File: src/rtl/can_host_seq.sv
`timescale 1ns/1ps
// ---------------------------------------------------------------------------
// can_host_seq
//
// Autonomous bus master for one CAN controller's register slave port. After
// reset it runs the init sequence (enter reset mode, program BTR0/BTR1, leave
// reset mode), then idles in READY. Each start pulse loads ID1/ID2 and up to
// eight data bytes, writes the TX request, and polls status bit 3 until the
// frame completes or POLL_LIMIT cycles pass.
//
// Optional build macro: CAN_HOST_SEQ_IRQ_EN
//   defined   : each status read waits for irq_i instead of a 4-cycle gap
//   undefined : irq_i is ignored, fixed 4-cycle gap between status reads
//
// Ports
//   clk, rst        : clock, synchronous active-high reset
//   start_i         : one-cycle frame request, honoured only in READY
//   id_i/rtr_i/dlc_i/data_i : frame contents, latched on start_i
//   irq_i           : controller interrupt (IRQ build only)
//   req_o/we_o/addr_o/be_o/wdata_o : registered bus request fields
//   gnt_i/rvalid_i/rdata_i         : slave grant and response
//   ready_o/busy_o  : idle after init / init or transfer in progress
//   done_o          : one-cycle pulse at the end of a transfer
//   tx_ok_o/timeout_o : result of the last transfer
// ---------------------------------------------------------------------------
module can_host_seq #(
  parameter logic [7:0]  BTR0_VAL   = 8'h00,
  parameter logic [7:0]  BTR1_VAL   = 8'h00,
  parameter int unsigned POLL_LIMIT = 4096
) (
  input  logic        clk,
  input  logic        rst,
  input  logic        start_i,
  input  logic [10:0] id_i,
  input  logic        rtr_i,
  input  logic [3:0]  dlc_i,
  input  logic [63:0] data_i,
  input  logic        irq_i,
  output logic        req_o,
  output logic        we_o,
  output logic [31:0] addr_o,
  output logic [3:0]  be_o,
  output logic [31:0] wdata_o,
  input  logic        gnt_i,
  input  logic        rvalid_i,
  input  logic [31:0] rdata_i,
  output logic        ready_o,
  output logic        busy_o,
  output logic        done_o,
  output logic        tx_ok_o,
  output logic        timeout_o
);

  typedef enum logic [2:0] {
    ST_INIT, ST_READY, ST_LOAD, ST_CMD, ST_POLL, ST_FINISH
  } step_t;

  typedef enum logic [1:0] {
    BUS_IDLE, BUS_REQ, BUS_WAIT_GNT, BUS_WAIT_RVALID
  } bus_t;

  // 21 bits holds the largest allowed limit of 2^20
  localparam logic [20:0] LIMIT = 21'(POLL_LIMIT);

  step_t       step, step_n;
  bus_t        bus, bus_n;
  logic [3:0]  idx, idx_n;
  logic [1:0]  gap, gap_n;
  logic [20:0] cnt, cnt_n;
  logic [10:0] id_q, id_n;
  logic        rtr_q, rtr_n;
  logic [3:0]  dlc_q, dlc_n;
  logic [63:0] data_q, data_n;
  logic        req_q, req_n;
  logic        we_q, we_n;
  logic [4:0]  addr_q, addr_n;
  logic [7:0]  wdata_q, wdata_n;
  logic        tx_ok_q, tx_ok_n;
  logic        timeout_q, timeout_n;

  logic        xfer_done;
  logic        hit;
  logic        sel_we;
  logic [4:0]  sel_addr;
  logic [7:0]  sel_wdata;
  logic [3:0]  n_bytes;
  logic [3:0]  last_idx;

  // Only status bit 3 matters; the remaining read bits are deliberately dropped
`ifdef CAN_HOST_SEQ_IRQ_EN
  logic unused_bits;
  assign unused_bits = ^{rdata_i[31:4], rdata_i[2:0]};
`else
  logic unused_bits;
  assign unused_bits = ^{rdata_i[31:4], rdata_i[2:0], irq_i};
`endif

  // Payload byte count is clamped to 8, but ID2 still carries the raw dlc
  assign n_bytes  = (dlc_q > 4'd8) ? 4'd8 : dlc_q;
  assign last_idx = n_bytes + 4'd1;
  assign hit      = (cnt >= LIMIT);

  assign req_o     = req_q;
  assign we_o      = we_q;
  assign addr_o    = {27'd0, addr_q};
  assign wdata_o   = {24'd0, wdata_q};
  assign be_o      = 4'b0001;
  assign ready_o   = (step == ST_READY);
  assign busy_o    = ~ready_o;
  assign done_o    = (step == ST_FINISH);
  assign tx_ok_o   = tx_ok_q;
  assign timeout_o = timeout_q;

  // State and datapath register. Reset drops any outstanding transaction and
  // restarts INIT straight into a bus request on the next cycle.
  always_ff @(posedge clk) begin
    if (rst) begin
      step      <= ST_INIT;
      bus       <= BUS_REQ;
      idx       <= 4'd0;
      gap       <= 2'd0;
      cnt       <= 21'd0;
      id_q      <= 11'd0;
      rtr_q     <= 1'b0;
      dlc_q     <= 4'd0;
      data_q    <= 64'd0;
      req_q     <= 1'b0;
      we_q      <= 1'b0;
      addr_q    <= 5'd0;
      wdata_q   <= 8'd0;
      tx_ok_q   <= 1'b0;
      timeout_q <= 1'b0;
    end else begin
      step      <= step_n;
      bus       <= bus_n;
      idx       <= idx_n;
      gap       <= gap_n;
      cnt       <= cnt_n;
      id_q      <= id_n;
      rtr_q     <= rtr_n;
      dlc_q     <= dlc_n;
      data_q    <= data_n;
      req_q     <= req_n;
      we_q      <= we_n;
      addr_q    <= addr_n;
      wdata_q   <= wdata_n;
      tx_ok_q   <= tx_ok_n;
      timeout_q <= timeout_n;
    end
  end

  // Next-state logic. The bus phase runs one transaction for whichever step
  // is current; when the response arrives the step advances and, if it needs
  // another access, goes straight back to BUS_REQ so each access costs three
  // cycles with a zero-wait slave.
  always_comb begin
    step_n    = step;
    bus_n     = bus;
    idx_n     = idx;
    gap_n     = gap;
    cnt_n     = cnt;
    id_n      = id_q;
    rtr_n     = rtr_q;
    dlc_n     = dlc_q;
    data_n    = data_q;
    req_n     = req_q;
    we_n      = we_q;
    addr_n    = addr_q;
    wdata_n   = wdata_q;
    tx_ok_n   = tx_ok_q;
    timeout_n = timeout_q;
    xfer_done = 1'b0;
    sel_we    = 1'b1;
    sel_addr  = 5'd0;
    sel_wdata = 8'd0;

    // Register access wanted by the current step and step index
    case (step)
      ST_INIT: begin
        case (idx)
          4'd0:    begin sel_addr = 5'd0; sel_wdata = 8'h01;    end
          4'd1:    begin sel_addr = 5'd6; sel_wdata = BTR0_VAL; end
          4'd2:    begin sel_addr = 5'd7; sel_wdata = BTR1_VAL; end
          default: begin sel_addr = 5'd0; sel_wdata = 8'h00;    end
        endcase
      end
      ST_LOAD: begin
        if (idx == 4'd0) begin
          sel_addr  = 5'd10;
          sel_wdata = id_q[10:3];
        end else if (idx == 4'd1) begin
          sel_addr  = 5'd11;
          sel_wdata = {id_q[2:0], rtr_q, dlc_q};
        end else begin
          sel_addr  = {1'b0, idx} + 5'd10;
          sel_wdata = data_q[{idx - 4'd2, 3'b000} +: 8];
        end
      end
      ST_CMD: begin
        sel_addr  = 5'd1;
        sel_wdata = 8'h01;
      end
      ST_POLL: begin
        sel_we    = 1'b0;
        sel_addr  = 5'd2;
      end
      default: ;
    endcase

    // Timeout counter runs in every POLL cycle, bus waits included
    if (step == ST_POLL && !hit)
      cnt_n = cnt + 21'd1;

    // Bus handshake; rvalid is only honoured once this request is granted
    case (bus)
      BUS_REQ: begin
        req_n   = 1'b1;
        we_n    = sel_we;
        addr_n  = sel_addr;
        wdata_n = sel_wdata;
        bus_n   = BUS_WAIT_GNT;
      end
      BUS_WAIT_GNT: begin
        if (gnt_i) begin
          req_n = 1'b0;
          if (rvalid_i)
            xfer_done = 1'b1;
          else
            bus_n = BUS_WAIT_RVALID;
        end
      end
      BUS_WAIT_RVALID: begin
        if (rvalid_i)
          xfer_done = 1'b1;
      end
      default: ;
    endcase

    if (xfer_done) begin
      bus_n = BUS_IDLE;
      case (step)
        ST_INIT: begin
          if (idx == 4'd3) begin
            step_n = ST_READY;
            idx_n  = 4'd0;
          end else begin
            idx_n = idx + 4'd1;
            bus_n = BUS_REQ;
          end
        end
        ST_LOAD: begin
          if (idx == last_idx) begin
            step_n = ST_CMD;
            idx_n  = 4'd0;
          end else begin
            idx_n = idx + 4'd1;
          end
          bus_n = BUS_REQ;
        end
        ST_CMD: begin
          step_n = ST_POLL;
          cnt_n  = 21'd0;
          gap_n  = 2'd0;
`ifdef CAN_HOST_SEQ_IRQ_EN
          bus_n  = BUS_IDLE;
`else
          bus_n  = BUS_REQ;
`endif
        end
        ST_POLL: begin
          // A completed frame wins even if the limit was hit on this read
          if (rdata_i[3]) begin
            step_n    = ST_FINISH;
            tx_ok_n   = 1'b1;
            timeout_n = 1'b0;
          end else if (hit) begin
            step_n    = ST_FINISH;
            tx_ok_n   = 1'b0;
            timeout_n = 1'b1;
          end else begin
            gap_n = 2'd0;
          end
        end
        default: ;
      endcase
    end else if (bus == BUS_IDLE) begin
      case (step)
        ST_READY: begin
          if (start_i) begin
            id_n   = id_i;
            rtr_n  = rtr_i;
            dlc_n  = dlc_i;
            data_n = data_i;
            step_n = ST_LOAD;
            idx_n  = 4'd0;
            bus_n  = BUS_REQ;
          end
        end
        ST_POLL: begin
`ifdef CAN_HOST_SEQ_IRQ_EN
          if (hit) begin
            step_n    = ST_FINISH;
            tx_ok_n   = 1'b0;
            timeout_n = 1'b1;
          end else if (irq_i) begin
            bus_n = BUS_REQ;
          end
`else
          if (gap == 2'd3)
            bus_n = BUS_REQ;
          else
            gap_n = gap + 2'd1;
`endif
        end
        ST_FINISH: begin
          step_n = ST_READY;
        end
        default: ;
      endcase
    end
  end

endmodule

File: config.mk
export PLATFORM = asap7
export DESIGN_NAME = can_host_seq
export DESIGN_NICKNAME = d
export VERILOG_FILES = /design/src/rtl/can_host_seq.sv
export SDC_FILE = /design/constraint.sdc
export NUM_CORES = 1
export LEC_CHECK = 0
export BUFFER_PORTS_ARGS = -buffer_cell BUFx2_ASAP7_75t_R
export CORE_MARGIN = 1
export CORE_UTILIZATION = 54
export CORNER = BC
export DETAILED_ROUTE_END_ITERATION = 10
export PLACE_DENSITY = 0.82
export SYNTH_ARGS = -nofsm -noshare
export SYNTH_HDL_FRONTEND = slang
export SYNTH_SLANG_ARGS = --single-unit
File: constraint.sdc
# times in ps, capacitances in fF
create_clock -name clk -period 254 [get_ports clk]
set_clock_uncertainty 20 [all_clocks]
set_input_delay 25.4 -clock clk [delete_from_list [all_inputs] [get_ports clk]]
set_output_delay 25.4 -clock clk [all_outputs]
set_load 5 [all_outputs]
* Yosys cells after proc, flatten, opt, wreduce, memory -nomap -nowiden
Cells that the tools add are included.
Storage, ports and cells: memory bits (read-only) 0, logic and storage cells 124, memory bits (writable) 0, memories kept 0, input bits 118, register bits after elaboration 129, bits in latches 0
Cells by class: reduce and logical (&&, ||, !) cells 20, mux-type cells 55, bitwise logic cells 2, multiply operators 0, div/mod/pow operators 0, shifts and indexed selects 1, $lt $le $gt $ge 2, add/sub/neg operators 6, equal/unequal tests 23
Operator list (number):
- $shiftx A64 B8 Y8 | 1
- $mux W21 | 3
- $mux W4 | 7
- $mux W2 | 12
- $pmux W8 S3 | 1
- $add A21 B1 Y21 const B | 1
- $ge A21 B13 Y1 const B | 1
- $mux W3 | 7
- $pmux W5 S4 | 1
- $mux W8 | 2
- $reduce_bool A2 Y1 | 7
- $ne A3 B3 Y1 const B | 4
- $pmux W2 S2 | 3
- $pmux W3 S2 | 2
- $pmux W3 S4 | 1
- $mux W1 | 10
- $mux W5 | 2
- $add A4 B1 Y4 const B | 2
- $eq A4 B2 Y1 const B | 2
- $pmux W4 S2 | 1
- $reduce_and A4 Y1 | 2
- $reduce_and A7 Y1 | 1
- $eq A2 B2 Y1 const B | 3
- $eq A3 B2 Y1 const B | 2
- 26 further kinds | 31

* Depth between registers and ports, before layout
Gate-level depths: netlist of the first run.
depth after elaboration 7, mapped depth 8, depth with buffers taken out 6

* Worst setup path before layout of the first run
Ideal clock, no wire load.
kind register -> register, start reg step[0], end reg cnt[8], arrival 197.4 ps, library setup time 15.2 ps, cell stages (with the launch flop) 9, slack 21.3 ps, path buffers 2, period minus slack after synthesis 232.7 ps, cells stage by stage DFFHQNx1 > BUFx6f > NAND2x2 > OR2x2 > BUFx6f > OR5x2 > OR2x2 > OR3x1 > AOI21x1
On the way: word-level cells in the longest chain between the ends 5, elaborated cells between the ends (all ways) 6, those cells by class eq/ne (2); mux (3); reduce/logical (1)
Ends and longest elaborated chain:
- start: declaration | RTL line 65 | step_t step, step_n;
- start signal: assignment | RTL line 134 | step <= step_n;
- $eq A3 B3 Y1 | RTL line 211 | if (step == ST_POLL && !hit)
- $logic_and A1 B1 Y1 | RTL line 211
- $mux W21 | RTL line 211
- $mux W21 | RTL line 241 | case (step)
- $mux W21 (*) | RTL line 239 | if (xfer_done) begin
- end signal: assignment | RTL line 138 | cnt <= cnt_n;
- end: declaration | RTL line 69 | logic [20:0] cnt, cnt_n;
Every way passes the cells marked *; elsewhere a longest branch is shown, timed or not. A chain may end at the register's enable or synchronous reset.

* Worst setup path in the final report of the first run
start reg step[1], end reg data_q[6]
On the way: word-level cells in the longest chain between the ends 2
Ends and longest elaborated chain:
- $eq A3 B1 Y1 | RTL line 287 | case (step)
- $reduce_and A4 Y1 (no line)
- end signal: assignment | RTL line 142 | data_q <= data_n;
- end: declaration | RTL line 73 | logic [63:0] data_q, data_n;
No other way between the ends.

==> results of run 1 <==
==> state kept, by name, indices dropped and copies added (netlist names) <==
signal / count
dlc_q: 4
step: 3
id_q: 11
we_o: 1
rtr_q: 1
cnt: 21
data_q: 64
tx_ok_o: 1
timeout_o: 1
gap: 2
addr_q: 5
idx: 4
req_o: 1
bus: 2
wdata_q: 8
==> Yosys cell counts (5+ instances only) <==
master / instances
AND3x1: 17
OAI21x1: 5
BUFx2: 102
AO221x1: 9
AND4x1: 7
OR3x1: 16
OA211x2: 100
OA22x2: 8
AO21x1: 69
INVx1: 54
AND2x2: 38
OR4x1: 5
AOI21x1: 14
NAND2x1: 108
OA21x2: 15
OR2x2: 7
DFFHQNx1: 129
NOR2x1: 19
XNOR2x2: 5
==> metrics by stage <==
| stage | total power [mW] | hold slack (ps) |
|---|---|---|
| CTS | 1.86 | -36.2 |
| finish | 1.91 | 1.60 |
| floorplan | 0.955 | 14.6 |
| global placement | 0.979 | 15.6 |
| detailed placement | 0.979 | 15.9 |
| global route | 1.94 | -1.08 |
==> final cells by class <==
type                       instances  area [um^2]
multi-input combinational        461         46.9
clock inverter                     2        0.146
clock buffer                      28         5.13
sequential                       129         37.6
inverter                          54         2.36
tie                               55         2.41
fill                             744         40.5
timing repair buffer             452         33.6
tap                               96         2.80
==> cells by family (layout without fill, tap and decap cells) <==
group                  Yosys count  after routing  share of synthesized area, %
AO/OA/AOI/OAI                  226            226                          26.5
flip-flops                     129            129                          39.6
buffers and inverters          161            536                          11.0
AND/OR/NAND/NOR                226            226                          21.4
XOR/XNOR                         9              9                          1.54
other                            2             55                        0.0921
==> power by group <==
part / internal (mW) / total [mW] / switching [mW] / leakage (nW)
clock network: 0.558 / 0.870 / 0.312 / 4.89
logic: 0.133 / 0.265 / 0.131 / 60.2
registers: 0.776 / 0.779 / 0.00303 / 21.2
==> per-layer routing <==
layer | share of wire (%) | routed length, um
M7 | 0 | 0
M6 | 0 | 0
M5 | 5.1 | 126
M4 | 11 | 271
M3 | 52 | 1270
M2 | 32 | 786
==> critical path, stage by stage (launching register included) <==
cell and delay, ps:
DFFHQNx1 55, INVx1 13, OR5x2 40, BUFx3 22, BUFx6f 26, NAND2x1 16, OA211x2 23, BUFx2 14
==> repair_timing <==
action,in CTS,in global routing
hold buffers,192,130
gates resized for setup,0,0
endpoints found under the hold margin,99,94
==> worst max-delay path by stage <==
stage               slack [ps]  cells after the start                      end                 start
floorplan                   21                      8        cnt[8]$_SDFF_PP0_  step[0]$_SDFFE_PP0P_
detailed placement          21                      6        cnt[8]$_SDFF_PP0_  step[1]$_SDFFE_PP0P_
CTS                         15                      5                   busy_o  step[0]$_SDFFE_PP0P_
global route                 3                      7  data_q[44]$_SDFFE_PP0P_  step[1]$_SDFFE_PP0P_
global placement            24                      6        cnt[8]$_SDFF_PP0_  step[1]$_SDFFE_PP0P_
finish                       8                      7   data_q[6]$_SDFFE_PP0P_  step[1]$_SDFFE_PP0P_
==> impl_results.md, run 1 <==
- Pre-CTS WS: 21.5 ps
- GR peak layer: M2
- Fin crit period: 246 ps
- Setup violators final: 0
- #FFs+latches synth: 129
- Final WS setup: 8.16 ps
- RSZ-0062 raised after global routing: false
- GPL Wtd Cong: 0.580
- Hold WC Path Type: input port to register
- Crit path launch type: register
- I/O Pins: 193
- Post-Place Cells: 925
- Status: finished clean
- Maxcap violations: 0
- DRC: 0
- VDD IR max: 0.00668 V
- Largest net degree at the start of global routing: 92
- Worst-path clk slew: 12 ps
- Antenna Cells: 0
- Initial core utilization: 55.4%
- CTS Sinks: 129
- Chip Height: 15.3 um
- GR Util M3: 23.2%
- Unique masters post-synth: 35
- Setup TNS: 0 ps
- R2r endpoint: data_q[6]$_SDFFE_PP0P_
- Placed Area: 102 um^2
- Grt M4 use: 3.93%
- Final Util: 76.4%
- Vias in the first global route: 7430
- TritonCTS clock tree: done
- Number of nets with antenna violations after routing: 0
- Reg2reg setup slack: 8 ps
- Top FF cell, synth: DFFHQNx1
- DRT Pass-1 Iters: 4
- Pwr Density: 14600 nW/um^2
- Maximum clock frequency: 4070 MHz
- Detailed-route via count: 8532
- Global route overflow: 0
- Post-synthesis cell count: 753
- Share of async-settable or async-resettable flops after synthesis: 0%
- Min-delay src: data_i[2]
- Slew @ Worst Pin: 200 ps
- Die area: 233 um^2
- Layout Cells excl Fill: 1277
- Yosys top cell by area: DFFHQNx1
- Area delta synth->final: 37.9%
- Share of layout cells above drive strength 1: 56.3%
- Min-Delay Path Depth: 5
- Final count of pins violating max slew: 0
- Hpwl dp: 1.34 mm
- Worst-Skew Late Latency: 63 ps
- Post-synth top area share: 39.6%
- Pleak: 86.3 nW
- Worst R2R Path Depth: 7
- Clock tree root buffer cell: BUFx4
- Most common cell after layout, fill and taps aside: BUFx2
- Hold endpoint: data_q[2]$_SDFFE_PP0P_
- DRT iter0 DRCs: 145
- Hold Vio Cnt, Final: 0
- Post-CTS Setup Bufs: 0
- Total GRT Usage: 11.5%
- Detailed Route WL: 2.46 mm
- Area of the core: 171 um^2
- Port bufs: 105
- Synthesized area: 95.0 um^2
- Rel. slew slack: 37.6%
- Synth warnings: 1
- TritonCTS buffer count: 17
- Worst flop-to-flop path startpoint: step[1]$_SDFFE_PP0P_
- Syn avg cell area: 0.126 um^2
- Top cells by area, synth: DFFHQNx1, OA211x2, NAND2x1, BUFx2, AO21x1
- Most frequent cells in the layout: BUFx2, DFFHQNx1, NAND2x1
- Final #Nets: 1288
- Clock buffer depth: 2
- GRT M2 Usage: 24.2%
- First-pass GRT wire length: 3.43 mm
- Critical path type: register to register
- Die width: 15.3 um
- FP Rows: 48
- CP arrival: 280 ps
- Crit Path Max Fanout: 37
- Sequential area share after synthesis: 39.6%
- Avg WL per Cell: 1.92 um
- Critical path data required time: 288 ps
- CTS H-tree lvls: 4
- DR vias/cell: 6.68
- Crit share post-route: 96.8%
- Crit. End Element: register
- Post-route design area: 131 um^2
Note: power is estimated with default switching activity, not from simulation.
==> inputs of run 2 (changes only) <==
==> config.mk (replaced) <==
export PLATFORM = asap7
export DESIGN_NAME = can_host_seq
export DESIGN_NICKNAME = d
export VERILOG_FILES = /design/src/rtl/can_host_seq.sv
export SDC_FILE = /design/constraint.sdc
export NUM_CORES = 1
export LEC_CHECK = 0
export BUFFER_PORTS_ARGS = -buffer_cell BUFx4_ASAP7_75t_R
export CORE_MARGIN = 1
export CORE_UTILIZATION = 40
export CORNER = BC
export DETAILED_ROUTE_END_ITERATION = 10
export SYNTH_ARGS = -nofsm -noshare
export SYNTH_HDL_FRONTEND = slang
export SYNTH_SLANG_ARGS = --single-unit
==> constraint.sdc (replaced) <==
# times in ps, capacitances in fF
create_clock -name clk -period 280 [get_ports clk]
set_clock_uncertainty 20 [all_clocks]
set_input_delay 28 -clock clk [delete_from_list [all_inputs] [get_ports clk]]
set_output_delay 28 -clock clk [all_outputs]
set_load 5 [all_outputs]
==> impl_results.md, run 2 (synthesized netlist as in run 1, its figures left out) <==
- Status: finished clean
- Area delta synth->final: 35.4%
- Most common cell after layout, fill and taps aside: BUFx2
- Final Util: 55.4% (-21 points)
- Antenna Cells: 0 (unchanged)
- TritonCTS buffer count: 17 (unchanged)
- Maxcap violations: 0 (unchanged)
- Reg2reg setup slack: 28 ps (+20 ps)
- Setup TNS: 0 ps (unchanged)
- Post-CTS Setup Bufs: 0 (unchanged)
- Cell family with most CP delay: simple AND/OR/NAND/NOR gates
- FP Rows: 56 (+17%)
- DRT Pass-1 Iters: 4 (unchanged)
- Largest Register: data_q
- M4 WL: 175 um (-35%)
- Die area: 303 um^2 (+30%)
- FILL cells: 1225 (+65%)
- Clock buffer depth: 2 (unchanged)
- Post-Place Cells: 934 (+0.97%)
- Hold Vio Cnt, Final: 0 (unchanged)
- Most frequent cells in the layout: BUFx2, DFFHQNx1, NAND2x1
- Avg WL per Cell: 1.77 um (-7.8%)
- Hold WC Path Type: input port to register
- Critical path data required time: 315 ps (+26 ps)
- R2r endpoint: data_q[26]$_SDFFE_PP0P_
- DRC: 0 (unchanged)
- Hold endpoint: bus[1]$_SDFF_PP0_
- DR vias/cell: 6.38 (-4.5%)
- Post-route design area: 129 um^2 (-1.8%)
- GPL Wtd Cong: 0.582 (+0.45%)
- CTS resizes: 0 (unchanged)
- Vias in the first global route: 7400 (-0.40%)
- Worst-path clk slew: 11 ps (about the same)
- DRT iter0 DRCs: 147 (+1.4%)
- Initial core utilization: 41.0% (-14 points)
- Rel. slew slack: 75.9% (+38 points)
- Min-Delay Path Depth: 5 (unchanged)
- Worst flop-to-flop path startpoint: step[2]$_SDFFE_PP0P_
- Crit-path cells: INVx1 -> OR5x2 -> BUFx6f -> NAND2x1 -> OA211x2 -> BUFx2
- CTS Sinks: 129 (unchanged)
- Max reg flops: 64 (unchanged)
- Crit path buf inv count: 3 (-1)
- Die width: 17.4 um (+14%)
- Worst R2R Path Depth: 6 (-1)
- Detailed-route via count: 7755 (-9.1%)
- Critical Path Slowest Stage Cell: DFFHQNx1
- Crit. End Element: register
- Crit Path Max Fanout: 43 (+16%)
- Largest net degree at the start of global routing: 50 (-46%)
- Final #Nets: 1208 (-6.2%)
- Pwr Density: 13400 nW/um^2 (-8.3%)
- Reg area: 37.6 um^2 (unchanged)
- Slew @ Worst Pin: 77.2 ps (-123 ps)
- Detailed Route WL: 2.16 mm (-12%)
- Cts hold-fix bufs: 194 (+1.0%)
- Final count of pins violating max slew: 0 (unchanged)
- WL M3: 1.02 mm (-20%)
- Clock tree root buffer cell: BUFx4
- Crit share post-route: 90.0% (-6.8 points)
- TritonCTS clock tree: done
- Maximum clock frequency: 3970 MHz (-2.4%)
- Fin crit period: 252 ps (+6.14 ps)
- Port bufs: 105 (unchanged)
- Critical path type: register to register
- Min-delay src: rvalid_i
- Wire length on M2: 864 um (+9.9%)
- First-pass GRT wire length: 3.43 mm (about the same)
- CP arrival: 287 ps (+7 ps)
- Crit path launch type: register
- Worst-Skew Late Latency: 63 ps (about the same)
- Pleak: 85.6 nW (-0.81%)
- I/O Pins: 193 (unchanged)
- Total GRT Usage: 8.63% (-2.9 points)
- Regs by FF count: data_q: 64 flops, cnt: 21 flops, id_q: 11 flops
- Layout Cells excl Fill: 1215 (-4.9%)
- Chip Height: 17.4 um (+14%)
- Number of nets with antenna violations after routing: 0 (unchanged)
- Setup violators final: 0 (unchanged)
- VDD IR max: 0.00550 V (-18%)
- RSZ-0062 raised after global routing: false
- Area of the multi-input gates: 46.9 um^2 (unchanged)
- Share of layout cells above drive strength 1: 53.3% (-3.0 points)
- Area of the core: 232 um^2 (+35%)
- CTS H-tree lvls: 4 (unchanged)
- Placed Area: 105 um^2 (+2.8%)
- Global route overflow: 0 (unchanged)
- Hpwl dp: 1.49 mm (+11%)
- Peak per-stage delay on the critical path: 57 ps (+2 ps)
-- run 2: cell types whose count changed in the layout (fill, tap and decap cells not counted), moves of 3 or more --
| cell | change |
|---|---|
| INVx3 | +3 |
| BUFx3 | -6 |
| BUFx12 | -4 |
| BUFx4f | +4 |
| BUFx4 | +105 |
| BUFx2 | -181 |
-- run 2: worst max-delay path by stage --
stage	from	to	slack [ps]	cells after the start
after floorplan	step[0]$_SDFFE_PP0P_	cnt[8]$_SDFF_PP0_	47	8
after global placement	step[2]$_SDFFE_PP0P_	idx[3]$_SDFFE_PP0P_	37	6
after detailed placement	step[2]$_SDFFE_PP0P_	idx[3]$_SDFFE_PP0P_	35	6
after CTS	step[0]$_SDFFE_PP0P_	done_o	32	4
after global routing	step[0]$_SDFFE_PP0P_	done_o	26	4
final	step[2]$_SDFFE_PP0P_	data_q[26]$_SDFFE_PP0P_	28	6
-- run 2: stage by stage --
| stage | total power, mW | setup slack, ps | hold WS [ps] |
|---|---|---|---|
| after floorplan | 0.866 | 47.3 | 14.6 |
| after global placement | 0.907 | 36.6 | 15.7 |
| after detailed placement | 0.908 | 34.5 | 16.5 |
| after CTS | 1.72 | 31.7 | -29.0 |
| after global routing | 1.76 | 25.6 | 2.03 |
| final | 1.72 | 28.0 | 2.49 |
-- run 2: cell type report --
cell class	instances	area share [%]
clock inverters	6	0.363
multi-input cells	461	36.5
tie cells	55	1.87
inverters	54	1.85
clock buffers	26	3.80
repair buffers	372	23.9
well taps	112	2.54
flip-flops and latches	129	29.3
-- run 2: metal layers --
metal	track usage (%)	part of all wire, %	vias to the layer above
M7	0	0	-
M6	0	0	0
M5	3.33	4.3	0
M4	2.61	8.1	91
M3	16.7	47	394
M2	19.6	40	4109
M1	-	-	3161
-- run 2: power by group --
part | total, mW | leakage [nW] | internal [mW] | switching [mW]
Clock | 0.785 | 4.88 | 0.487 | 0.298
Combinational | 0.232 | 59.5 | 0.121 | 0.111
Sequential | 0.706 | 21.2 | 0.703 | 0.00276
Total | 1.72 | 85.6 | 1.31 | 0.412
-- run 2: worst reg2reg max path: stages (launching register included) --
cell	delay (ps)
DFFHQNx1	57
INVx1	13
OR5x2	54
BUFx6f	30
NAND2x1	37
OA211x2	21
BUFx2	13
==> inputs of run 3 (changes only) <==
--- a/config.mk
+++ b/config.mk
@@ -5,6 +5,7 @@
 export SDC_FILE = /design/constraint.sdc
 export NUM_CORES = 1
 export LEC_CHECK = 0
+export ABC_AREA = 1
 export BUFFER_PORTS_ARGS = -buffer_cell BUFx4_ASAP7_75t_R
 export CORE_MARGIN = 1
 export CORE_UTILIZATION = 40
==> impl_results.md, run 3 <==
- Top cells by instance count after synthesis: DFFHQNx1, OA21x2, INVx1, BUFx2, NAND2x1
- Sequential area share after synthesis: 36.3% (-3.3 points)
- Setup TNS: 0 ps (unchanged)
- Post-synthesis cell count: 856 (+14%)
- Placed Area: 114 um^2 (+8.4%)
- Max reg flops: 64 (unchanged)
- TritonCTS clock tree: done
- Most frequent cells in the layout: BUFx2, DFFHQNx1, BUFx4
- FP Rows: 59 (+5.4%)
- Yosys top cell by area: DFFHQNx1
- Share of layout cells above drive strength 1: 50.2% (-3.1 points)
- Logic pwr share: 13.7% (+0.2 points)
- DRT iter0 DRCs: 96 (-35%)
- Post-Place Cells: 1044 (+12%)
- CTS Sinks: 129 (unchanged)
- #FFs+latches synth: 129 (unchanged)
- Hold Vio Cnt, Final: 0 (unchanged)
- Crit path from: step[1]$_SDFFE_PP0P_
- Clock buffer depth: 2 (unchanged)
- WHS: 0.123 ps (-2.37 ps)
- Antenna Cells: 0 (unchanged)
- Detailed-route via count: 8229 (+6.1%)
- Synth warnings: 1 (unchanged)
- Top FF cell, synth: DFFHQNx1
- Number of nets with antenna violations after routing: 0 (unchanged)
- Final #Nets: 1340 (+11%)
- Chip Height: 18.1 um (+4.0%)
- Regs by FF count: data_q: 64 flops, cnt: 21 flops, id_q: 11 flops
- DRT Pass-1 Iters: 4 (unchanged)
- Most common cell after layout, fill and taps aside: BUFx2
- Share of async-settable or async-resettable flops after synthesis: 0% (unchanged)
- Status: finished clean
- Clock share of power: 48.6% (+3.0 points)
- Pleak: 93.6 nW (+9.3%)
- Worst-Skew Late Latency: 68 ps (+5 ps)
- Global route overflow: 0 (unchanged)
- Hpwl dp: 1.58 mm (+6.3%)
- Hold WC Path Type: input port to register
- Area of the core: 255 um^2 (+10%)
- CTS resizes: 0 (unchanged)
- CTS H-tree lvls: 4 (unchanged)
- Rel. slew slack: 75.2% (-0.63 points)
- Final Util: 55.0% (-0.48 points)
- Port bufs: 105 (unchanged)
- Setup violators final: 0 (unchanged)
- Worst flop-to-flop path startpoint: step[1]$_SDFFE_PP0P_
- Dominant cell by count in the synthesized netlist: DFFHQNx1
- Reg2reg setup slack: 20 ps (-8 ps)
- Largest net degree at the start of global routing: 46 (-8.0%)
- NetSw: 0.445 mW (+8.1%)
- Detailed Route WL: 2.34 mm (+8.5%)
- Post-route design area: 140 um^2 (+9.2%)
- Post-synth top area share: 36.3% (-3.3 points)
- Crit path launch type: register
- Initial core utilization: 40.6% (-0.36 points)
- Vias in the first global route: 7884 (+6.5%)
- Die area: 328 um^2 (+8.1%)
- Critical path data required time: 312 ps (-3 ps)
- Internal power: 1.43 mW (+8.8%)
- Die width: 18.1 um (+4.0%)
- I/O Pins: 193 (unchanged)
- Min-delay src: rdata_i[3]
- CP arrival: 292 ps (+5 ps)
- FILL cells: 1403 (+15%)
- Slew @ Worst Pin: 79.2 ps (+2.02 ps)
- DRC: 0 (unchanged)
- GPL Wtd Cong: 0.570 (-2.1%)
- Clock tree root buffer cell: BUFx4
- Final count of pins violating max slew: 0 (unchanged)
- Total GRT Usage: 8.65% (+0.015 points)
- Unique masters post-synth: 35 (unchanged)
- Fin crit period: 260 ps (+7.96 ps)
- Worst-path clk slew: 12 ps (about the same)
- VDD IR max: 0.00593 V (+7.8%)
- Flop pwr share: 37.7% (-3.3 points)
- Layout Cells excl Fill: 1353 (+11%)
- Crit Path Max Fanout: 45 (+4.7%)
- Crit share post-route: 92.8% (+2.8 points)
- First-pass GRT wire length: 3.64 mm (+6.2%)
- DR vias/cell: 6.08 (-4.7%)
- Maxcap violations: 0 (unchanged)
- Pwr Density: 13300 nW/um^2 (-0.51%)
- Syn avg cell area: 0.121 um^2 (-3.9%)
- Critical path type: register to register
- Synthesized area: 104 um^2 (+9.2%)
- Switching share of power: 23.8% (-0.12 points)
- Crit. End Element: register
- Avg WL per Cell: 1.73 um (-2.5%)
- Area delta synth->final: 35.4% (about the same)
- TritonCTS buffer count: 17 (unchanged)
- RSZ-0062 raised after global routing: false
- Largest Register: data_q
- Top cells by area, synth: DFFHQNx1, OA21x2, NAND2x1, BUFx2, NOR2x1
- Maximum clock frequency: 3850 MHz (-3.1%)
## run 3: metrics by stage
step                      setup WS, ps  total power, mW
final                             20.1             1.87
after global routing              8.89             1.91
after CTS                         24.9             1.86
after detailed placement          29.2            0.925
after global placement            29.5            0.924
after floorplan                   58.9            0.881
## run 3: cell families after synthesis
group,synth area share (%)
compound gates,30.3
simple gates,19.9
buf+inv,12.2
flops,36.3
xor+xnor,1.24
other cells,0.0843
## run 3: power groups by stage
stage / Clock [mW] / Combinational (mW) / Sequential [mW]
after floorplan: 0 / 0.154 / 0.727
after detailed placement: 0 / 0.197 / 0.728
after global placement: 0 / 0.197 / 0.728
final: 0.909 / 0.257 / 0.706
after CTS: 0.916 / 0.241 / 0.706
after global routing: 0.941 / 0.268 / 0.706
## run 3: critical path, cell delays in order (launching register included)
cell      delay, ps
DFFHQNx1         56
INVx3            16
NOR2x2           12
NAND2x2          15
NOR2x2           20
INVx2            21
BUFx6f           27
OA21x2           25
BUFx2            13
OA21x2           15
## run 3: what timing repair did
| action | CTS | global route |
|---|---|---|
| setup buffers | 0 | 0 |
| endpoints found under the setup margin | 0 | 0 |
| hold buffers | 218 | 59 |
| hold endpoints to repair | 102 | 42 |
## run 3: area by class of cell
type / count / area [um^2] / share of cell area (%)
clock buffer: 25 / 5.69 / 4.05
clock inverter: 7 / 0.612 / 0.436
inverter: 101 / 4.56 / 3.25
multi-input combinational: 519 / 53.3 / 38.0
sequential: 129 / 37.6 / 26.8
tap: 118 / 3.44 / 2.45
tie: 55 / 2.41 / 1.71
timing repair buffer: 399 / 32.7 / 23.3
## run 3: final timing paths
path	end	cells past startpoint
setup / recovery	id_q[10]$_SDFFE_PP0P_	9
hold reg to reg	cnt[13]$_SDFF_PP0_	1
setup reg to reg	id_q[10]$_SDFFE_PP0P_	9
hold / removal	timeout_o$_SDFFE_PP0P_	6
## run 3: metal layers
layer / wire (um) / GRT usage, % / up-vias
M2: 936 / 19.2 / 4323
M7: 0 / 0 / -
M6: 0 / 0 / 0
M1: - / - / 3447
M3: 1130 / 17.2 / 358
M5: 108 / 2.84 / 0
M4: 166 / 3.11 / 101
